==> src/rtl/cp0_timer_intr_pkg.sv <==
// Shared definitions for the CP0 timer/interrupt block: register indices,
// field positions, writable-bit masks and the exception-code enum.
package cp0_timer_intr_pkg;

    localparam logic [4:0] CP0_BADVADDR = 5'd8;
    localparam logic [4:0] CP0_COUNT    = 5'd9;
    localparam logic [4:0] CP0_COMPARE  = 5'd11;
    localparam logic [4:0] CP0_STATUS   = 5'd12;
    localparam logic [4:0] CP0_CAUSE    = 5'd13;
    localparam logic [4:0] CP0_EPC      = 5'd14;
    localparam logic [4:0] CP0_PRID     = 5'd15;

    localparam int ST_IE     = 0;
    localparam int ST_EXL    = 1;
    localparam int ST_IM_LO  = 8;
    localparam int CA_EXC_LO = 2;
    localparam int CA_IP_LO  = 8;
    localparam int CA_TI     = 30;
    localparam int CA_BD     = 31;

    localparam logic [31:0] STATUS_WMASK = 32'h0000_ff03;
    localparam logic [31:0] CAUSE_WMASK  = 32'h0000_0300;

    typedef enum logic [4:0] {
        EXC_INT  = 5'd0,
        EXC_MOD  = 5'd1,
        EXC_TLBL = 5'd2,
        EXC_TLBS = 5'd3,
        EXC_ADEL = 5'd4,
        EXC_ADES = 5'd5,
        EXC_SYS  = 5'd8,
        EXC_BP   = 5'd9,
        EXC_RI   = 5'd10,
        EXC_OV   = 5'd12
    } exc_code_e;

    function automatic logic [31:0] pack_cause(input logic bd, input logic ti,
                                               input logic [7:0] ip, input logic [4:0] code);
        logic [31:0] c;
        c = 32'h0000_0000;
        c[CA_BD] = bd;
        c[CA_TI] = ti;
        c[CA_IP_LO +: 8] = ip;
        c[CA_EXC_LO +: 5] = code;
        return c;
    endfunction

endpackage

==> src/rtl/cp0_timer_intr_count_timer.sv <==
// Count/Compare timer: prescaled Count, Compare register and the sticky
// timer-interrupt flag raised one cycle after an updated Count hits Compare.
module cp0_count_timer #(
    parameter int COUNT_DIV = 2
) (
    input  logic        clk,
    input  logic        rst,
    input  logic        count_we,
    input  logic        compare_we,
    input  logic [31:0] wdata,
    output logic [31:0] count,
    output logic [31:0] compare,
    output logic        ti
);
    localparam logic [3:0] DIV_LAST = 4'(COUNT_DIV - 1);

    logic [3:0]  div_q, div_d;
    logic [31:0] count_q, count_d;
    logic [31:0] compare_q, compare_d;
    logic        hit_q, hit_d;
    logic        ti_q, ti_d;
    logic        wrap_s;

    // Next-state for divider, Count, Compare and TI.
    always_comb begin
        div_d     = div_q;
        count_d   = count_q;
        compare_d = compare_q;
        ti_d      = ti_q;
        wrap_s    = (div_q == DIV_LAST);
        if (count_we) begin
            count_d = wdata;
            div_d   = 4'd0;
        end else if (wrap_s) begin
            count_d = count_q + 32'd1;
            div_d   = 4'd0;
        end else begin
            div_d = div_q + 4'd1;
        end
        if (compare_we) begin
            compare_d = wdata;
        end else begin
            compare_d = compare_q;
        end
        // Only a Count update can hit, so a parked Count never re-arms TI.
        hit_d = (count_we || wrap_s) && (count_d == compare_d);
        if (compare_we) begin
            ti_d = 1'b0;
        end else if (hit_q) begin
            ti_d = 1'b1;
        end else begin
            ti_d = ti_q;
        end
    end

    // Timer state registers.
    always_ff @(posedge clk) begin
        if (!rst) begin
            div_q     <= 4'd0;
            count_q   <= 32'd0;
            compare_q <= 32'd0;
            hit_q     <= 1'b0;
            ti_q      <= 1'b0;
        end else begin
            div_q     <= div_d;
            count_q   <= count_d;
            compare_q <= compare_d;
            hit_q     <= hit_d;
            ti_q      <= ti_d;
        end
    end

    assign count   = count_q;
    assign compare = compare_q;
    assign ti      = ti_q;

endmodule

==> src/rtl/cp0_timer_intr.sv <==
// Coprocessor-0 register file with Count/Compare timer, hardware/software
// interrupts, exception commit and ERET; MFC0 reads forward this cycle's update.
module cp0_timer_intr
    import cp0_timer_intr_pkg::*;
#(
    parameter int          N_HINT     = 6,
    parameter int          COUNT_DIV  = 2,
    parameter logic [31:0] PRID_VAL   = 32'h0001_8000,
    parameter logic [31:0] STATUS_RST = 32'h0000_ff01
) (
    input  logic              clk,
    input  logic              rst,
    input  logic [4:0]        rd_addr,
    output logic [31:0]       rd_data,
    input  logic              wr_en,
    input  logic [4:0]        wr_addr,
    input  logic [31:0]       wr_data,
    input  logic              exc_we,
    input  logic              exc_bd,
    input  logic [4:0]        exc_code,
    input  logic [31:0]       exc_epc,
    input  logic [31:0]       exc_bva,
    input  logic              exc_bva_we,
    input  logic              eret,
    input  logic [N_HINT-1:0] hard_intr,
    output logic              intr_pending,
    output logic [31:0]       er_epc,
    output logic              timer_intr
);
    logic [31:0] bva_q, bva_d;
    logic [31:0] epc_q, epc_d;
    logic [31:0] status_q, status_d;
    logic [1:0]  ip_sw_q, ip_sw_d;
    logic [5:0]  ip_hw_q, ip_hw_d;
    logic        bd_q, bd_d;
    logic [4:0]  code_q, code_d;

    logic        wr_ok_s, count_we_s, compare_we_s, ti_s, exl_eff_s;
    logic [31:0] count_s, compare_s, status_fwd_s, cause_fwd_s;
    logic [7:0]  ip_fwd_s;

    assign wr_ok_s      = wr_en && !exc_we && !eret;
    assign count_we_s   = wr_ok_s && (wr_addr == CP0_COUNT);
    assign compare_we_s = wr_ok_s && (wr_addr == CP0_COMPARE);

    cp0_count_timer #(.COUNT_DIV(COUNT_DIV)) u_timer (
        .clk        (clk),
        .rst        (rst),
        .count_we   (count_we_s),
        .compare_we (compare_we_s),
        .wdata      (wr_data),
        .count      (count_s),
        .compare    (compare_s),
        .ti         (ti_s)
    );

    // Prioritised next-state: exception commit, then ERET, then MTC0.
    always_comb begin
        bva_d    = bva_q;
        epc_d    = epc_q;
        status_d = status_q;
        ip_sw_d  = ip_sw_q;
        bd_d     = bd_q;
        code_d   = code_q;
        ip_hw_d  = 6'd0;
        ip_hw_d[N_HINT-1:0] = hard_intr;
        if (exc_we) begin
            bd_d             = exc_bd;
            code_d           = exc_code;
            status_d[ST_EXL] = 1'b1;
            epc_d            = exc_epc;
            if (exc_bva_we) begin
                bva_d = exc_bva;
            end else begin
                bva_d = bva_q;
            end
        end else if (eret) begin
            status_d[ST_EXL] = 1'b0;
        end else if (wr_en) begin
            case (wr_addr)
                CP0_STATUS: status_d = wr_data & STATUS_WMASK;
                CP0_CAUSE:  ip_sw_d  = wr_data[CA_IP_LO +: 2];
                CP0_EPC:    epc_d    = wr_data;
                default:    status_d = status_q;
            endcase
        end else begin
            status_d = status_q;
        end
    end

    // Forwarded views; ERET's EXL clear only shows up in intr_pending.
    always_comb begin
        if (eret && !exc_we) begin
            status_fwd_s = status_q;
        end else begin
            status_fwd_s = status_d;
        end
        ip_fwd_s    = {ip_hw_q[5] | ti_s, ip_hw_q[4:0], ip_sw_d};
        cause_fwd_s = pack_cause(bd_d, ti_s, ip_fwd_s, code_d);
        if (exc_we) begin
            exl_eff_s = 1'b1;
        end else if (eret) begin
            exl_eff_s = 1'b0;
        end else begin
            exl_eff_s = status_fwd_s[ST_EXL];
        end
        case (rd_addr)
            CP0_BADVADDR: rd_data = bva_d;
            CP0_COUNT:    rd_data = count_we_s ? wr_data : count_s;
            CP0_COMPARE:  rd_data = compare_we_s ? wr_data : compare_s;
            CP0_STATUS:   rd_data = status_fwd_s;
            CP0_CAUSE:    rd_data = cause_fwd_s;
            CP0_EPC:      rd_data = epc_d;
            CP0_PRID:     rd_data = PRID_VAL;
            default:      rd_data = 32'h0000_0000;
        endcase
    end

    assign intr_pending = (|(ip_fwd_s & status_fwd_s[ST_IM_LO +: 8]))
                          & status_fwd_s[ST_IE] & ~exl_eff_s;
    assign er_epc       = exc_we ? exc_epc : epc_d;
    assign timer_intr   = ti_s;

    // CP0 architectural registers.
    always_ff @(posedge clk) begin
        if (!rst) begin
            bva_q    <= 32'd0;
            epc_q    <= 32'd0;
            status_q <= STATUS_RST & STATUS_WMASK;
            ip_sw_q  <= 2'd0;
            ip_hw_q  <= 6'd0;
            bd_q     <= 1'b0;
            code_q   <= 5'd0;
        end else begin
            bva_q    <= bva_d;
            epc_q    <= epc_d;
            status_q <= status_d;
            ip_sw_q  <= ip_sw_d;
            ip_hw_q  <= ip_hw_d;
            bd_q     <= bd_d;
            code_q   <= code_d;
        end
    end

endmodule

==> config.mk <==
export PLATFORM = asap7
export DESIGN_NAME = cp0_timer_intr
export DESIGN_NICKNAME = d
export VERILOG_FILES = /design/src/rtl/cp0_timer_intr_pkg.sv /design/src/rtl/cp0_timer_intr_count_timer.sv /design/src/rtl/cp0_timer_intr.sv
export SDC_FILE = /design/constraint.sdc
export NUM_CORES = 1
export LEC_CHECK = 0
export ABC_AREA = 0
export BUFFER_PORTS_ARGS = -buffer_cell BUFx4_ASAP7_75t_R
export CAP_MARGIN = 30
export CORE_AREA = 1.2 1.2 19.5 19.7
export CORNER = BC
export CTS_BUF_LIST = BUFx8_ASAP7_75t_R
export CTS_CLUSTER_DIAMETER = 50
export DETAILED_ROUTE_END_ITERATION = 6
export DIE_AREA = 0 0 20.7 20.9
export PLACE_DENSITY = 0.84
export SLEW_MARGIN = 20
export SYNTH_ARGS = -nofsm -noshare
export SYNTH_HDL_FRONTEND = slang
export SYNTH_HIERARCHICAL = 1
export SYNTH_MINIMUM_KEEP_SIZE = 0
export SYNTH_SLANG_ARGS = --single-unit
export TNS_END_PERCENT = 10
==> constraint.sdc <==
# times in ps, capacitances in fF
create_clock -name clk -period 990 [get_ports clk]
set_clock_uncertainty 15 [all_clocks]
set_input_delay 49.5 -clock clk [delete_from_list [all_inputs] [get_ports clk]]
set_output_delay 49.5 -clock clk [all_outputs]
set_load 1 [all_outputs]
==> asap7_excerpts/config.mk <==
# Some lines of asap7/config.mk
# A value set with ?= is a default, which the design's own settings replace.
export DONT_USE_CELLS          = *x1p*_ASAP7* *xp*_ASAP7*
export DONT_USE_CELLS          += SDF* ICG*
export IO_PLACER_H             ?= M4
export IO_PLACER_V             ?= M5
export MIN_ROUTING_LAYER       ?= M2
export MIN_CLK_ROUTING_LAYER   ?= M4
export MAX_ROUTING_LAYER       ?= M7
==> asap7_excerpts/tech.lef <==
# Some lines of asap7/lef/asap7_tech_1x_201209.lef
LAYER M1
  TYPE ROUTING ;
  DIRECTION VERTICAL ;
  PITCH 0.036 ;
  WIDTH 0.018 ;
END M1
LAYER M2
  TYPE ROUTING ;
  DIRECTION HORIZONTAL ;
  WIDTH 0.018 ;
  PITCH 0.045 0.036 ;
END M2
LAYER M3
  TYPE ROUTING ;
  DIRECTION VERTICAL ;
  PITCH 0.036 ;
  WIDTH 0.018 ;
END M3
LAYER M4
  TYPE ROUTING ;
  DIRECTION HORIZONTAL ;
  PITCH 0.048 ;
  WIDTH 0.024 ;
END M4
LAYER M5
  TYPE ROUTING ;
  DIRECTION VERTICAL ;
  PITCH 0.048 ;
  WIDTH 0.024 ;
END M5
LAYER M6
  TYPE ROUTING ;
  DIRECTION HORIZONTAL ;
  PITCH 0.064 ;
  WIDTH 0.032 ;
END M6
LAYER M7
  TYPE ROUTING ;
  DIRECTION VERTICAL ;
  PITCH 0.064 ;
  WIDTH 0.032 ;
  TYPE ROUTING ;
  DIRECTION VERTICAL ;
END M7
# Some lines of asap7/lef/asap7sc7p5t_28_R_1x_220121a.lef
SITE asap7sc7p5t
  CLASS CORE ;
  SIZE 0.054 BY 0.270 ;
END asap7sc7p5t
==> asap7_excerpts/setRC.tcl <==
# Some lines of asap7/setRC.tcl
# kohm/um and fF/um, for estimates until the routed wires are extracted.
set_layer_rc -layer M2 -resistance 4.62311E-02 -capacitance 1.84542E-01
set_layer_rc -layer M3 -resistance 3.63251E-02 -capacitance 1.53955E-01
set_layer_rc -layer M4 -resistance 2.03083E-02 -capacitance 1.89434E-01
set_layer_rc -layer M5 -resistance 1.93005E-02 -capacitance 1.71593E-01
set_layer_rc -layer M6 -resistance 1.18619E-02 -capacitance 1.76146E-01
set_layer_rc -layer M7 -resistance 1.25311E-02 -capacitance 1.47030E-01
set_wire_rc -signal -resistance 3.23151E-02 -capacitance 1.73323E-01
set_wire_rc -clock -resistance 5.13971E-02 -capacitance 1.44549E-01
==> asap7_excerpts/cells.lib <==
/* Parts of the Liberty data used for synthesis and timing (excerpt, values as in the source).
   Cells: for some kinds of gate, the type with the most instances after synthesis (run 1). Some
   cells of the worst setup path after synthesis (run 1) are included. Some of that path's arcs have
   their delay table, in full. All files have the units and conditions of the first. Other cells,
   attributes and tables are omitted. */
/* asap7/lib/NLDM/asap7sc7p5t_AO_RVT_FF_nldm_211120.lib.gz */
library (asap7sc7p5t_AO_RVT_FF_nldm_211120) {
  delay_model : table_lookup;
  capacitive_load_unit (1,ff);
  leakage_power_unit : "1pW";
  time_unit : "1ps";
  voltage_unit : "1V";
  nom_temperature : 0;
  nom_voltage : 0.77;
  operating_conditions (PVT_0P77V_0C) {
    process : 1;
    temperature : 0;
    voltage : 0.77;
  }
  cell (AO21x1_ASAP7_75t_R) {
    area : 0.08748;
    leakage_power () {
      value : 82.0151;
    }
    pin (Y) {
      direction : output;
      function : "(A1 * A2) + (B)";
      max_capacitance : 46.08;
    }
    pin (A1) {
      direction : input;
      capacitance : 0.620008;
    }
    pin (A2) {
      direction : input;
      capacitance : 0.634173;
    }
    pin (B) {
      direction : input;
      capacitance : 0.634463;
    }
  }
}
/* asap7/lib/NLDM/asap7sc7p5t_INVBUF_RVT_FF_nldm_220122.lib.gz */
library (asap7sc7p5t_INVBUF_RVT_FF_nldm_211120) {
  cell (BUFx2_ASAP7_75t_R) {
    area : 0.0729;
    leakage_power () {
      value : 86.9786;
    }
    pin (Y) {
      direction : output;
      function : "A";
      max_capacitance : 92.16;
    }
    pin (A) {
      direction : input;
      capacitance : 0.577042;
    }
  }
  cell (INVx1_ASAP7_75t_R) {
    area : 0.04374;
    leakage_power () {
      value : 32.6162;
    }
    pin (Y) {
      direction : output;
      function : "!A";
      max_capacitance : 46.08;
    }
    pin (A) {
      direction : input;
      capacitance : 0.683716;
    }
  }
}
/* asap7/lib/NLDM/asap7sc7p5t_OA_RVT_FF_nldm_211120.lib.gz */
library (asap7sc7p5t_OA_RVT_FF_nldm_211120) {
  lu_table_template (delay_template_7x7_x1) {
    variable_1 : input_net_transition;
    variable_2 : total_output_net_capacitance;
  }
  cell (OA21x2_ASAP7_75t_R) {
    area : 0.10206;
    pin (Y) {
      direction : output;
      function : "(A1 * B) + (A2 * B)";
      max_capacitance : 92.16;
      timing () {
        related_pin : "A2";
        timing_sense : positive_unate;
        timing_type : combinational;
        cell_rise (delay_template_7x7_x1) {
          index_1 ("5, 10, 20, 40, 80, 160, 320");
          index_2 ("1.44, 2.88, 5.76, 11.52, 23.04, 46.08, 92.16");
          values ( \
            "15.2143, 17.7537, 22.1247, 30.0631, 45.4002, 75.8248, 136.576", \
            "16.5926, 19.1316, 23.4977, 31.4478, 46.7988, 77.2226, 137.975", \
            "19.3188, 21.8512, 26.2193, 34.1652, 49.5141, 79.9477, 140.704", \
            "23.0486, 25.6471, 30.0836, 38.1596, 53.4996, 83.9296, 144.691", \
            "27.9889, 30.6304, 35.08, 43.1209, 58.5988, 89.0958, 149.844", \
            "34.1235, 36.9987, 41.5767, 49.6588, 64.9275, 95.4723, 156.282", \
            "41.4966, 44.7201, 49.645, 57.9895, 73.3779, 103.632, 164.604" \
          );
        }
      }
    }
    pin (A1) {
      direction : input;
      capacitance : 0.618357;
    }
    pin (A2) {
      direction : input;
      capacitance : 0.64849;
    }
    pin (B) {
      direction : input;
      capacitance : 0.636321;
    }
  }
}
/* asap7/lib/NLDM/asap7sc7p5t_SIMPLE_RVT_FF_nldm_211120.lib.gz */
library (asap7sc7p5t_SIMPLE_RVT_FF_nldm_250407) {
  lu_table_template (delay_template_7x7) {
    variable_1 : input_net_transition;
    variable_2 : total_output_net_capacitance;
  }
  cell (AND2x2_ASAP7_75t_R) {
    area : 0.08748;
    cell_leakage_power : 91.3895;
    leakage_power () {
      value : 91.3895;
    }
    pin (Y) {
      direction : output;
      function : "(A * B)";
      max_capacitance : 92.16;
    }
    pin (A) {
      direction : input;
      capacitance : 0.565527;
    }
    pin (B) {
      direction : input;
      capacitance : 0.577011;
    }
  }
  cell (AND4x1_ASAP7_75t_R) {
    area : 0.10206;
    pin (Y) {
      direction : output;
      function : "(A * B * C * D)";
      max_capacitance : 46.08;
      timing () {
        related_pin : "B";
        timing_sense : positive_unate;
        timing_type : combinational;
        cell_rise (delay_template_7x7) {
          index_1 ("5, 10, 20, 40, 80, 160, 320");
          index_2 ("0.72, 1.44, 2.88, 5.76, 11.52, 23.04, 46.08");
          values ( \
            "20.3351, 23.2283, 28.0631, 36.4554, 51.9949, 82.307, 142.704", \
            "21.2481, 24.134, 28.9659, 37.358, 52.9047, 83.2212, 143.623", \
            "23.2168, 26.0965, 30.9288, 39.3194, 54.8652, 85.2012, 145.603", \
            "26.3191, 29.2817, 34.2178, 42.7747, 58.3775, 88.7442, 149.107", \
            "30.9595, 33.9873, 38.9708, 47.5331, 63.3393, 93.8658, 154.26", \
            "37.8233, 40.9792, 46.0885, 54.7429, 70.5113, 101.122, 161.884", \
            "48.0208, 51.5069, 56.9477, 65.8693, 81.8156, 112.438, 173.087" \
          );
        }
      }
    }
    pin (A) {
      direction : input;
      capacitance : 0.65759;
    }
    pin (B) {
      direction : input;
      capacitance : 0.613859;
    }
    pin (C) {
      direction : input;
      capacitance : 0.612111;
    }
    pin (D) {
      direction : input;
      capacitance : 0.630056;
    }
  }
  cell (OR3x1_ASAP7_75t_R) {
    area : 0.08748;
    pin (Y) {
      direction : output;
      function : "(A) + (B) + (C)";
      max_capacitance : 46.08;
      timing () {
        related_pin : "C";
        timing_sense : positive_unate;
        timing_type : combinational;
        cell_fall (delay_template_7x7) {
          index_1 ("5, 10, 20, 40, 80, 160, 320");
          index_2 ("0.72, 1.44, 2.88, 5.76, 11.52, 23.04, 46.08");
          values ( \
            "19.7481, 22.3152, 26.5745, 33.9556, 47.627, 74.3527, 127.546", \
            "20.6325, 23.1986, 27.4568, 34.8433, 48.5186, 75.2448, 128.466", \
            "22.3352, 24.8895, 29.1497, 36.5426, 50.231, 76.9363, 130.167", \
            "24.8863, 27.5249, 31.9081, 39.4055, 53.1461, 79.8719, 133.097", \
            "28.8688, 31.6153, 36.1276, 43.787, 57.6517, 84.5071, 137.781", \
            "35.5537, 38.5003, 43.2339, 51.0964, 65.1403, 92.0723, 145.468", \
            "46.9844, 50.262, 55.4162, 63.687, 78.1133, 105.19, 158.615" \
          );
        }
      }
    }
    pin (A) {
      direction : input;
      capacitance : 0.653695;
    }
    pin (B) {
      direction : input;
      capacitance : 0.613187;
    }
    pin (C) {
      direction : input;
      capacitance : 0.646268;
    }
  }
}
/* asap7/lib/NLDM/asap7sc7p5t_SEQ_RVT_FF_nldm_220123.lib */
library (asap7sc7p5t_SEQ_RVT_FF_nldm_220123) {
  cell (DFFHQNx1_ASAP7_75t_R) {
    area : 0.2916;
    leakage_power () {
      value : 150.698;
    }
    pin (QN) {
      direction : output;
      function : "IQN";
      max_capacitance : 46.08;
    }
    pin (CLK) {
      direction : input;
      capacitance : 0.52201;
    }
    pin (D) {
      direction : input;
      capacitance : 0.62135;
    }
    ff (IQN,IQNN) {
      clocked_on : "CLK";
      next_state : "!D";
    }
  }
}
# --- After elaboration in Yosys (flattened, before gate mapping) ---
# Cells that the tools add are included.
totals:
  ramBits: 0
  rom_bits: 0
  n_memories: 0
  latch_bits: 0
  register_bits: 180
  out_inout_bits: 66
  inputBits: 124
classes:
  n_eq_ne: 14
  add_sub_neg: 2
  reduce_logical: 12
  shifts: 0
  magnitude_cmp: 0
  bitwise_logic: 6
  n_mul: 0
  mux: 29
  n_div: 0
ops:
  columns: ["op", "n"]
  rows:
  - ["two-way mux 32 bit", 14]
  - ["case mux 32 bit (7 select lines)", 1]
  - ["equality test 5 x 4 -> 1 bit, second input constant", 12]
  - ["two-way mux 30 bit", 2]
  - ["adder 32 x 1 -> 32 bit, second input constant", 1]
  - ["equality test 32 bit", 1]
  - ["AND 8 bit", 1]
  - ["two-way mux 2 bit", 4]
  - ["OR reduction 8 bit", 1]
  - ["two-way mux 1 bit", 7]
  - ["logical AND 1 bit", 6]
  - ["two-way mux 5 bit", 1]
  - ["adder 4 x 1 -> 4 bit, second input constant", 1]
  - ["equality test 4 x 1 -> 1 bit, second input constant", 1]
  - ["OR reduction 3 bit", 1]
  - ["AND 1 bit", 2]
  - ["zero test 1 bit", 2]
  - ["NOT 1 bit", 2]
  - ["OR reduction 2 bit", 1]
  - ["logical OR 1 bit", 1]
  - ["bitwise OR 1 bit", 1]

# --- Logic depth before layout (Yosys ltp) ---
# Gate-level depths: netlist (run 1).
depth:
  ltp_word: 10
  depth_mapped: 18
  depth_no_buf: 13

# --- Modules after synthesis ---
# The synthesis (run 1) kept the hierarchy.
modules_own_cells:
  columns: ["mod", "area_each_um2", "cells_each", "instances"]
  rows:
  - ["cp0_timer_intr", 105.180, 877, 1]
  - ["cp0_count_timer", 71.865, 608, 1]

# --- Least setup slack after synthesis (run 1) ---
# Ideal clock, no wire load.
synth_path:
  path_type: "input to register"
  start: "input port exc_we"
  end: "register u_timer.hit_q"
  setup_time_ps: 14.8
  path_buffers: 5
  arrival_ps: 376.3
  path_slack_ps: 583.9
  cell_stages: 17
  cell_sequence: "BUFx6f INVx2 AND4x1 NAND2x1 BUFx3 BUFx3 INVx1 BUFx2 BUFx2 OA21x2 XNOR2x2 OA21x2 OR4x1 OR3x1 OR4x1 OR5x1 NOR3x1"
synth_via:
  elab_chain_len: 7
  elab_cells_between_ends: 10
synth_rtl:
  columns: ["item", "line_no", "source"]
  rows:
  - ["start: declaration", "cp0_timer_intr.sv:18", "input logic exc_we,"]
  - ["zero test 1 bit", "cp0_timer_intr.sv:42", "assign wr_ok_s = wr_en && !exc_we && !eret;"]
  - ["logical AND 1 bit (2 in series)", "cp0_timer_intr.sv:42", null]
  - ["logical AND 1 bit", "cp0_timer_intr.sv:44", "assign compare_we_s = wr_ok_s && (wr_addr == CP0_COMPARE);"]
  - ["named net compare_we_s", "cp0_timer_intr.sv:38", "logic wr_ok_s, count_we_s, compare_we_s, ti_s, exl_eff_s;"]
  - ["two-way mux 32 bit", "cp0_timer_intr_count_timer.sv:40", "if (compare_we) begin"]
  - ["equality test 32 bit", "cp0_timer_intr_count_timer.sv:46", "hit_d = (count_we || wrap_s) && (count_d == compare_d);"]
  - ["logical AND 1 bit", "cp0_timer_intr_count_timer.sv:46", null]
  - ["end signal: assignment", "cp0_timer_intr_count_timer.sv:68", "hit_q <= hit_d;"]
  - ["end: declaration", "cp0_timer_intr_count_timer.sv:20", "logic hit_q, hit_d;"]
# The timed path passes the listed nets, and every way through them passes these cells.
# A chain may end at the register's enable or synchronous reset.

# --- Worst setup path in the final report (run 1) ---
layout_path:
  start: "input port wr_addr[1]"
  end: "register u_timer.hit_q"
layout_via:
  elab_chain_len: 5
  elab_cells_between_ends: 9
layout_rtl:
  columns: ["item", "line_no", "source"]
  rows:
  - ["start: declaration", "cp0_timer_intr.sv:16", "input logic [4:0] wr_addr,"]
  - ["equality test 5 x 4 -> 1 bit", "cp0_timer_intr.sv:44", null]
  - ["logical AND 1 bit", "cp0_timer_intr.sv:44", null]
  - ["named net compare_we_s", "cp0_timer_intr.sv:38", null]
  - ["two-way mux 32 bit", "cp0_timer_intr_count_timer.sv:40", null]
  - ["equality test 32 bit", "cp0_timer_intr_count_timer.sv:46", null]
  - ["logical AND 1 bit", "cp0_timer_intr_count_timer.sv:46", null]
# The timed path passes the listed nets, and every way through them passes these cells.

# --- Use of the excerpt's cells after synthesis (run 1) ---
synth_cells_by_type:
  columns: ["cell", "n", "area_um2"]
  rows:
  - ["AND2x2", 185, 16.184]
  - ["DFFHQNx1", 180, 52.488]
  - ["AO21x1", 127, 11.110]
  - ["INVx1", 127, 5.555]
  - ["BUFx2", 102, 7.436]
  - ["OR3x1", 67, 5.861]
  - ["OA21x2", 63, 6.430]
  - ["AND4x1", 15, 1.531]
  - ["types not in the excerpt (34)", 619, 70.451]
  - ["all cells", 1485, 177.045]

# --- Slew, load and delay along the worst setup path after synthesis (run 1) ---
# Ideal clock, no wire load.
synth_path_start:
  path_type: "input to register"
  port_arrival_ps: 49.5
synth_path_arcs:
  columns: ["cell", "arc", "edges", "input_slew_ps", "output_load_fF", "cell_delay_ps", "t_out_ps"]
  rows:
  - ["BUFx6f", "A -> Y", "fall -> fall", 0.0, 7.00, 12.2, 61.7]
  - ["INVx2", "A -> Y", "fall -> rise", 9.3, 4.00, 9.8, 71.5]
  - ["AND4x1", "B -> Y", "rise -> rise", 13.9, 4.10, 33.3, 104.7]
  - ["NAND2x1", "B -> Y", "rise -> fall", 30.0, 1.27, 10.4, 115.2]
  - ["BUFx3", "A -> Y", "fall -> fall", 13.7, 6.40, 19.8, 135.0]
  - ["BUFx3", "A -> Y", "fall -> fall", 13.9, 6.39, 19.8, 154.8]
  - ["INVx1", "A -> Y", "fall -> rise", 13.9, 0.58, 6.9, 161.7]
  - ["BUFx2", "A -> Y", "rise -> rise", 7.8, 6.34, 20.9, 182.6]
  - ["BUFx2", "A -> Y", "rise -> rise", 21.7, 8.04, 26.9, 209.5]
  - ["OA21x2", "A2 -> Y", "rise -> rise", 26.8, 2.28, 22.1, 231.6]
  - ["XNOR2x2", "B -> Y", "rise -> fall", 11.4, 0.65, 24.6, 256.2]
  - ["OA21x2", "A2 -> Y", "fall -> fall", 6.6, 0.61, 15.9, 272.1]
  - ["OR4x1", "C -> Y", "fall -> fall", 6.1, 0.65, 24.9, 297.0]
  - ["OR3x1", "C -> Y", "fall -> fall", 9.5, 0.66, 20.3, 317.4]
  - ["OR4x1", "A -> Y", "fall -> fall", 8.2, 0.57, 21.8, 339.1]
  - ["OR5x1", "A -> Y", "fall -> fall", 9.1, 1.43, 28.8, 367.9]
  - ["NOR3x1", "A -> Y", "fall -> rise", 15.3, 0.62, 8.4, 376.3]
synth_capture:
  arrival_ps: 376.3
  required_ps: 960.2
  path_slack_ps: 583.9

==> summary.md, run 1 <==
| Metric | Value |
|---|---|
| Status | `completed` |
| M4 WL | `822 µm` |
| Root buf cell | `BUFx8` |
| Detailed Routing Iterations Pass 1 | `4` |
| Critical Path Source Type | `primary input` |
| WL final | `4.99 mm` |
| Clk sink count | `180` |
| Endpoints failing setup | `0` |
| Layout area overhead | `11.6%` |
| Die span in y | `20.9 µm` |
| Initial Util | `0.536` |
| Nets | `1715` |
| H-tree levels | `4` |
| GP Congestion | `0.623` |
| Slowest-stage cell, CP | `AND4x1` |
| Number of fill cells | `1676` |
| Power Total | `599 µW` |
| Final HPWL DP | `3.66 mm` |
| RSZ-0062 raised after global routing | `false` |
| Netlist cell types | `42` |
| Setup TNS Final | `0 ps` |
| Num CTS Buffers | `17` |
| Final Max Slew Viols | `0` |
| Synth Warn # | `33` |
| GR Overflow Total | `0` |
| Wire length on M3 | `2.27 mm` |
| Die span in x | `20.7 µm` |
| PwrDens | `3030 nW/µm²` |
| Sequential area share after synthesis | `0.296` |
| Die Area | `433 µm²` |
| Vias per inst | `8.66` |
| Worst R2R End | `u_timer/hit_q` |
| Min-Delay Path Class | `in -> reg` |
| Post-Place Cells | `1696` |
| Netlist Area Pre-Place | `177 µm²` |
| Post-route ant nets | `0` |
| Fin area | `198 µm²` |
| Share of post-route cells with drive strength above 1 | `0.409` |
| Most frequent cells in the layout | `189 x BUFx4, 185 x AND2x2, 180 x DFFHQNx1` |
| Seq cells post-synth | `180` |
| Post-CTS sizing | `0` |
| Drt drc | `0` |
| Reg2reg setup slack | `548 ps` |
| Most common cell after layout, fill and taps aside | `BUFx4` |
| Final period util | `0.663` |
| Cell Area, Placed | `191 µm²` |
| Mapped Nets | `1609` |
| Pleak | `143 nW` |
| Core box area | `330 µm²` |
| Fin cells | `1737` |
| Crit. Startpoint | `wr_addr[1]` |
| CP Max Fanout | `69` |
| Final hold viol count | `0` |
| Max-cap violations | `0` |
| Pre-CTS WS | `303 ps` |
| Worst slew pin tran | `243 ps` |
| Final setup margin | `334 ps` |
| CTS tree | `built` |
| Tot GR Track Use | `0.133` |
| Clock slew at reported path FFs | `14 ps` |
| Peak Freq | `1520 MHz` |
| WHS | `10.7 ps` |
| Clk buf depth | `2` |
| Largest net degree at the start of global routing | `110` |
| Post-synthesis cell count | `1485` |
| Kind of critical path | `in -> reg` |
| Mean Syn Cell Area | `0.119 µm²` |
| Reg2reg start | `u_timer/count[3]` |
| Max incr delay on CP | `101 ps` |
| M2 Routed Length | `1.71 mm` |
| # Post-CTS Setup Buffers | `0` |
| Vias in the first global route | `12.6k` |
| Crit path capture | `u_timer/hit_q` |
| I/O Pins | `190` |
| IO Port Bufs | `189` |
| Worst path cell trace | `BUFx4 > AND4x1 > NAND2x1 > INVx1 > BUFx3 > INVx1 > AO21x1 > AO221x1 > AO21x1 > OR4x1 > OR3x1 > OR4x1 > OR5x1 > NOR3x1` |
| CP Capture Type | `flip-flop` |
| CP required | `1012 ps` |
| Layout Utilization | `0.599` |
| Slew HR | `0.242` |
| Sequential cell area | `52.5 µm²` |
| Row cnt | `67` |
| Iter 0 DRT Violations | `505` |
| Min Tclk post-route | `656 ps` |
| R2r worst-path depth | `9` |
| Crit path DAT | `678 ps` |
| Worst skew pair latency | `51 ps` |
| Inserted Diodes | `0` |
| Vias | `15.0k` |
| Wire length of the first global-routing pass | `7.22 mm` |
| Area of the multi-input gates | `109 µm²` |
| Peak supply drop | `1180 µV` |
| WL per Instance | `2.87 µm` |
## registers in the layout, summed over array words and instances (netlist names)
| signal | flops |
|---|---|
| bd_q | 1 |
| u_timer/compare | 32 |
| u_timer/hit_q | 1 |
| ip_sw_q | 2 |
| ip_hw_q | 6 |
| u_timer/count | 32 |
| u_timer/ti | 1 |
| status_q | 32 |
| epc_q | 32 |
| bva_q | 32 |
| code_q | 5 |
| u_timer/div_q | 4 |
## area by class of cell
cell class,instances,area share
clock buffers,18,0.0159
repair buffers,206,0.110
inverters,128,0.0285
flip-flops and latches,180,0.266
clock inverters,13,0.00642
multi-input cells,1058,0.554
well taps,134,0.0198
## critical path, delay by kind of cell
family | cells | cell delay [ps]
AND/OR/NAND/NOR | 7 | 305
buffers and inverters | 4 | 198
AO/OA/AOI/OAI | 3 | 84
## logic make-up (layout without fill, tap and decap cells)
logic type | after synthesis | after routing | synth area share
buf+inv | 247 | 365 | 0.0854
xor+xnor | 64 | 64 | 0.0581
flops | 180 | 180 | 0.296
compound gates | 363 | 363 | 0.236
simple gates | 631 | 631 | 0.324
## metal layers
metal | GRT usage | share of wire | vias up
M2 | 0.322 | 0.34 | 7928
M7 | 0 | 0 | -
M6 | 0 | 0 | 0
M1 | - | - | 5391
M5 | 0.0361 | 0.038 | 0
M4 | 0.0431 | 0.16 | 176
M3 | 0.251 | 0.45 | 1542
## where the power goes
group | total (mW) | leakage [nW] | internal (mW) | switching [mW]
clock | 0.197 | 3.49 | 0.0894 | 0.108
combinational | 0.113 | 111 | 0.0612 | 0.0521
sequential | 0.289 | 29.0 | 0.284 | 0.00513
## synth_stat cells (all sizes together)
library cell	instances	area (µm²)
XNOR2	47	7.55
AO211	1	0.233
AND4	15	1.53
NOR3	4	0.773
AO21	127	11.1
OA31	10	2.19
OA21	63	6.43
OAI22	5	0.729
AND3	163	14.3
NAND2	64	5.66
AND2	186	16.3
AOI21	41	4.78
OR2	35	3.06
OAI21	20	2.33
AO222	25	4.37
OA211	20	2.33
DFFHQN	180	52.5
AOI211	2	0.350
OR3	73	6.62
AND5	2	0.408
BUF	119	9.51
AO32	14	1.63
OR5	11	1.28
AO221	30	4.37
AO22	3	0.394
XOR2	17	2.73
NOR2	35	3.06
AO31	2	0.467
INV	128	5.61
OR4	43	4.45
## worst min-delay path by stage
stage / cells past startpoint / from / to
floorplan: 2 / status_q[16] / status_q[16]
global placement: 2 / status_q[6] / status_q[6]
detailed placement: 2 / status_q[5] / status_q[5]
CTS: 2 / exc_bva[0] / bva_q[0]
global route: 2 / exc_bva[0] / bva_q[0]
finish: 2 / exc_bva[10] / bva_q[10]
## what timing repair did
action,CTS,global route
hold buffers,6,0
endpoints found under the setup margin,0,0
hold endpoints to repair,6,0
Power figures use the tool's default switching activity.
==> run 2: changes to the inputs <==
--- a/config.mk
+++ b/config.mk
@@ -5,15 +5,15 @@
 export SDC_FILE = /design/constraint.sdc
 export NUM_CORES = 1
 export LEC_CHECK = 0
-export ABC_AREA = 0
+export ABC_AREA = 1
 export BUFFER_PORTS_ARGS = -buffer_cell BUFx4_ASAP7_75t_R
 export CAP_MARGIN = 30
-export CORE_AREA = 1.2 1.2 19.5 19.7
+export CORE_AREA = 1.2 1.2 21 21.2
 export CORNER = BC
 export CTS_BUF_LIST = BUFx8_ASAP7_75t_R
 export CTS_CLUSTER_DIAMETER = 50
 export DETAILED_ROUTE_END_ITERATION = 6
-export DIE_AREA = 0 0 20.7 20.9
+export DIE_AREA = 0 0 22.2 22.4
 export PLACE_DENSITY = 0.84
 export SLEW_MARGIN = 20
 export SYNTH_ARGS = -nofsm -noshare
==> constraint.sdc (replaced) <==
# times in ps, capacitances in fF
create_clock -name clk -period 650 [get_ports clk]
set_clock_uncertainty 15 [all_clocks]
set_input_delay 32.5 -clock clk [delete_from_list [all_inputs] [get_ports clk]]
set_output_delay 32.5 -clock clk [all_outputs]
set_load 1 [all_outputs]
==> summary.md, run 2 <==
| Metric | Value |
|---|---|
| Number of fill cells | `1948` |
| Peak supply drop | `2130 µV` |
| Min Tclk post-route | `522 ps` |
| M2 Routed Length | `1.90 mm` |
| Vias in the first global route | `14.6k` |
| Die span in x | `22.2 µm` |
| Clock slew at reported path FFs | `17 ps` |
| Peak Freq | `1920 MHz` |
| Die span in y | `22.4 µm` |
| Mean Syn Cell Area | `0.115 µm²` |
| Layout area overhead | `12.8%` |
| Adder-Cell Fraction of Synth Area | `0` |
| Min-Delay Path Class | `in -> reg` |
| Xor/xnor share of the synthesized area | `0.0203` |
| CP required | `603 ps` |
| Inserted Diodes | `0` |
| Clk sink count | `180` |
| Initial Util | `0.537` |
| PwrDens | `3930 nW/µm²` |
| IO Port Bufs | `189` |
| Mapped Nets | `1941` |
| Most frequent cells in the layout | `291 x NOR2x1, 224 x NAND2x1, 189 x BUFx4` |
| WL per Instance | `2.35 µm` |
| Final setup margin | `128 ps` |
| RSZ-0062 raised after global routing | `false` |
| Root buf cell | `BUFx8` |
| Die Area | `497 µm²` |
| Post-synthesis compound-gate area fraction | `0.262` |
| H-tree levels | `4` |
| Slew HR | `0.392` |
| Final Max Slew Viols | `0` |
| Vias | `16.0k` |
| Final period util | `0.803` |
| Clk buf depth | `2` |
| GR Overflow Total | `0` |
| Cell Area, Placed | `225 µm²` |
| Setup TNS Final | `0 ps` |
| Max incr delay on CP | `97 ps` |
| # Post-CTS Setup Buffers | `0` |
| WHS | `1.03 ps` |
| GP Congestion | `0.611` |
| Sequential area share after synthesis | `0.252` |
| Most common cell after layout, fill and taps aside | `NOR2x1` |
| Share of post-route cells with drive strength above 1 | `0.305` |
| Post-synth top cells | `291 x NOR2x1, 224 x NAND2x1, 180 x DFFHQNx1` |
| Dominant synthesized flop cell | `DFFHQNx1` |
| Top cell type's share of synthesized area | `0.252` |
| Critical Path Source Type | `primary input` |
| Detailed Routing Iterations Pass 1 | `4` |
| Max-cap violations | `0` |
| WL final | `5.09 mm` |
| Endpoints failing setup | `0` |
| M4 WL | `593 µm` |
| Tot GR Track Use | `0.123` |
| Largest net degree at the start of global routing | `93` |
| Seq cells post-synth | `180` |
| Worst path cell trace | `BUFx4 > NOR2x2 > NAND3x2 > NOR2x2 > BUFx6f > AND2x2 > NOR2x1 > NOR2x1 > NAND3x1 > BUFx4` |
| Status | `completed` |
| Nets | `2130` |
| Netlist cell types | `35` |
| Final hold viol count | `0` |
| Post-synthesis cell count | `1817` |
| Fin area | `235 µm²` |
| CTS tree | `built` |
| Netlist Area Pre-Place | `209 µm²` |
| Wire length of the first global-routing pass | `7.78 mm` |
| Drt drc | `0` |
| Final HPWL DP | `3.92 mm` |
| Pleak | `154 nW` |
| Vias per inst | `7.41` |
| Worst slew pin tran | `195 ps` |
| Largest cells by area after synthesis | `DFFHQNx1 25%, NOR2x1 12%, OAI21x1 9.6%` |
| Iter 0 DRT Violations | `260` |
| CP Capture Type | `primary output` |
| Pre-CTS WS | `122 ps` |
| Kind of critical path | `in -> out` |
| Simple-gate share of the synthesized area | `0.387` |
| Slowest-stage cell, CP | `NAND3x2` |
| Post-route ant nets | `0` |
| Crit path DAT | `474 ps` |
| Row cnt | `73` |
| Most numerous cell in the Yosys netlist | `NOR2x1` |
| Core box area | `388 µm²` |
| I/O Pins | `190` |
| Worst skew pair latency | `53 ps` |
| Synth Warn # | `33` |
| Area leader, netlist | `DFFHQNx1` |
| Largest family of logic cells by synthesized area | `simple AND/OR/NAND/NOR gates` |
| Wire length on M3 | `2.39 mm` |
| Num CTS Buffers | `17` |
| Post-synth ARST share | `0` |
| CP Max Fanout | `92` |
## run 2: per-layer routing
layer | track usage | part of all wire
M7 | 0 | 0
M6 | 0 | 0
M5 | 0.0371 | 0.040
M4 | 0.0348 | 0.12
M3 | 0.239 | 0.47
M2 | 0.288 | 0.37
## run 2: kinds of logic (layout without fill, tap and decap cells)
logic type	count (synthesis)	after routing
simple gates	835	835
flops	180	180
compound gates	495	495
xor+xnor	26	26
buf+inv	281	483
## run 2: critical path: cells and delay by family
family	cells	cell delay [ps]
AND/OR/NAND/NOR	7	277
buffers and inverters	3	101
## run 2: worst paths after layout
kind,from,end,slack (ps),cells past startpoint
worst max-delay path,exc_we,rd_data[12],128,10
worst min-delay path,wr_data[19],u_timer/compare[19],1,4
worst max register to register,u_timer/div_q[1],u_timer/hit_q,342,15
worst min register to register,status_q[7],status_q[7],30,2
## run 2: layout make-up
| class | instances | area [µm²] | share of cell area |
|---|---|---|---|
| Inverter | 172 | 7.73 | 0.0328 |
| Clock inverter | 13 | 1.02 | 0.00434 |
| Tap cell | 146 | 4.26 | 0.0181 |
| Timing Repair Buffer | 279 | 26.8 | 0.114 |
| Sequential cell | 180 | 52.5 | 0.223 |
| Multi-Input combinational cell | 1356 | 140 | 0.594 |
| Clock buffer | 19 | 3.32 | 0.0141 |
## run 2: where the power goes
part	switching (mW)	internal, mW	total (mW)
clock network	0.166	0.143	0.308
logic	0.0935	0.0854	0.179
registers	0.00642	0.430	0.437
total	0.266	0.659	0.924
## run 2: metrics by stage
stage	instances	power (mW)	util
5_1_grt	2165	0.945	0.606
4_1_cts	2155	0.923	0.603
6_report	2165	0.924	0.606
3_3_place_gp	2051	0.616	0.577
2_1_floorplan	1817	0.559	-
3_5_place_dp	2053	0.617	0.578
## run 2: repair_timing
| item | CTS | global route |
|---|---|---|
| resized for setup | 0 | 0 |
| hold buffers | 70 | 8 |
| endpoints found under the hold margin | 64 | 8 |
==> run 3: changes to the inputs <==
--- a/config.mk
+++ b/config.mk
@@ -5,15 +5,15 @@
 export SDC_FILE = /design/constraint.sdc
 export NUM_CORES = 1
 export LEC_CHECK = 0
-export ABC_AREA = 1
+export ABC_AREA = 0
 export BUFFER_PORTS_ARGS = -buffer_cell BUFx4_ASAP7_75t_R
 export CAP_MARGIN = 30
-export CORE_AREA = 1.2 1.2 21 21.2
+export CORE_AREA = 1.2 1.2 19.5 19.7
 export CORNER = BC
 export CTS_BUF_LIST = BUFx8_ASAP7_75t_R
 export CTS_CLUSTER_DIAMETER = 50
 export DETAILED_ROUTE_END_ITERATION = 6
-export DIE_AREA = 0 0 22.2 22.4
+export DIE_AREA = 0 0 20.7 20.9
 export PLACE_DENSITY = 0.84
 export SLEW_MARGIN = 20
 export SYNTH_ARGS = -nofsm -noshare
==> constraint.sdc (replaced) <==
# times in ps, capacitances in fF
create_clock -name clk -period 480 [get_ports clk]
set_clock_uncertainty 15 [all_clocks]
set_input_delay 24 -clock clk [delete_from_list [all_inputs] [get_ports clk]]
set_output_delay 24 -clock clk [all_outputs]
set_load 1 [all_outputs]
==> summary.md, run 3 (synthesis gave the netlist of run 1 again) <==
| Metric | Value |
|---|---|
| Number of fill cells | `1594` |
| CP Max Fanout | `16` |
| R2r worst-path depth | `10` |
| Inserted Diodes | `0` |
| Final hold viol count | `0` |
| Worst slew pin tran | `221 ps` |
| Clock slew at reported path FFs | `17 ps` |
| Hold buffer count at CTS | `109` |
| Kind of critical path | `reg -> reg` |
| Status | `completed` |
| Peak supply drop | `2630 µV` |
| GP Congestion | `0.645` |
| CP dominant cell by count | `OR4x1` |
| Vias | `15.7k` |
| Die span in x | `20.7 µm` |
| Tot GR Track Use | `0.137` |
| IO Port Bufs | `189` |
| RSZ-0062 raised after global routing | `false` |
| Peak Freq | `2530 MHz` |
| CP Capture Type | `flip-flop` |
| WL per Instance | `2.74 µm` |
| Power Total | `1.26 mW` |
| Final HPWL DP | `3.71 mm` |
| Worst skew pair latency | `55 ps` |
| Max incr delay on CP | `60 ps` |
| Min Tclk post-route | `395 ps` |
| Min-Delay Path Class | `in -> reg` |
| Die span in y | `20.9 µm` |
| Most common cell after layout, fill and taps aside | `BUFx4` |
| CTS tree | `built` |
| Post-CTS sizing | `0` |
| I/O Pins | `190` |
| Core box area | `330 µm²` |
| Die Area | `433 µm²` |
| CP required | `508 ps` |
| Row cnt | `67` |
| Setup TNS Final | `0 ps` |
| WL final | `5.11 mm` |
| Initial Util | `0.536` |
| PwrDens | `6100 nW/µm²` |
| Clk buf depth | `2` |
| Iter 0 DRT Violations | `621` |
| Final period util | `0.822` |
| Wire length of the first global-routing pass | `7.51 mm` |
| Slowest-stage cell, CP | `OR4x1` |
| Nets | `1843` |
| Largest net degree at the start of global routing | `103` |
| Pleak | `148 nW` |
| Final Max Slew Viols | `0` |
| Vias in the first global route | `13.5k` |
| GR Overflow Total | `0` |
| Most frequent cells in the layout | `189 x BUFx4, 185 x AND2x2, 180 x DFFHQNx1` |
| Crit path DAT | `422 ps` |
| # Post-CTS Setup Buffers | `0` |
| Root buf cell | `BUFx8` |
| Max-cap violations | `0` |
| Detailed Routing Iterations Pass 1 | `4` |
| Worst path cell trace | `OR4x1 > OR4x1 > BUFx3 > OR3x1 > AND5x1 > AO221x1 > OR4x1 > OR4x1 > OR5x1 > NOR3x1` |
| Clk sink count | `180` |
| Num CTS Buffers | `17` |
| Min-Delay Path Depth | `4` |
| H-tree levels | `4` |
| Drt drc | `0` |
| Endpoints failing setup | `0` |
| Post-route ant nets | `0` |
| Critical Path Source Type | `flip-flop` |
| Share of post-route cells with drive strength above 1 | `0.453` |
| Vias per inst | `8.42` |
| Layout area overhead | `16.5%` |
| Slew HR | `0.309` |
## run 3: worst max-delay path: cells and delay by family, from the launching register on
family / cells / cell delay, ps
AO/OA/AOI/OAI: 1 / 21
buffers and inverters: 1 / 41
flip-flops: 1 / 51
AND/OR/NAND/NOR: 8 / 252
## run 3: cell type report
type	count	area [µm²]	share of cell area
Multi-Input combinational cell	1058	109	0.531
Sequential cell	180	52.5	0.254
Timing Repair Buffer	334	30.3	0.147
Inverter	128	5.63	0.0273
Tap cell	134	3.91	0.0189
Clock buffer	18	3.15	0.0153
Clock inverter	14	1.30	0.00629
## run 3: worst paths after layout
kind,startpoint,endpoint,slack (ps)
min,exc_epc[15],epc_q[15],0.7
max reg2reg,u_timer/count[3],u_timer/hit_q,85
max,u_timer/count[3],u_timer/hit_q,85
min reg2reg,status_q[30],status_q[30],26
## run 3: through the flow
stage | worst slack (ps) | instances | instance area [µm²] | utilization | hold WS [ps]
final | 85.5 | 1866 | 206 | 0.625 | 0.744
after global routing | 85.0 | 1866 | 206 | 0.625 | -0.351
after CTS | 94.1 | 1852 | 205 | 0.622 | 0.0399
after detailed placement | 81.7 | 1711 | 193 | 0.584 | 25.4
after global placement | 84.9 | 1711 | 193 | 0.584 | 25.3
after floorplan | 99.4 | 1485 | 177 | - | 11.2
## run 3: routing by layer
layer | share of wire | wire [µm] | global-route usage
M4 | 0.16 | 808 | 0.0454
M2 | 0.35 | 1790 | 0.329
M3 | 0.45 | 2310 | 0.262
M5 | 0.038 | 195 | 0.0321
M6 | 0.00059 | 3 | 0
M7 | 0 | 0 | 0
## run 3: report_power, final
group	internal [mW]	switching [mW]	total (mW)	leakage, nW
Combinational	0.141	0.113	0.254	116
Clock	0.185	0.223	0.408	3.49
Sequential	0.585	0.0107	0.596	29.0
Total	0.911	0.347	1.26	148
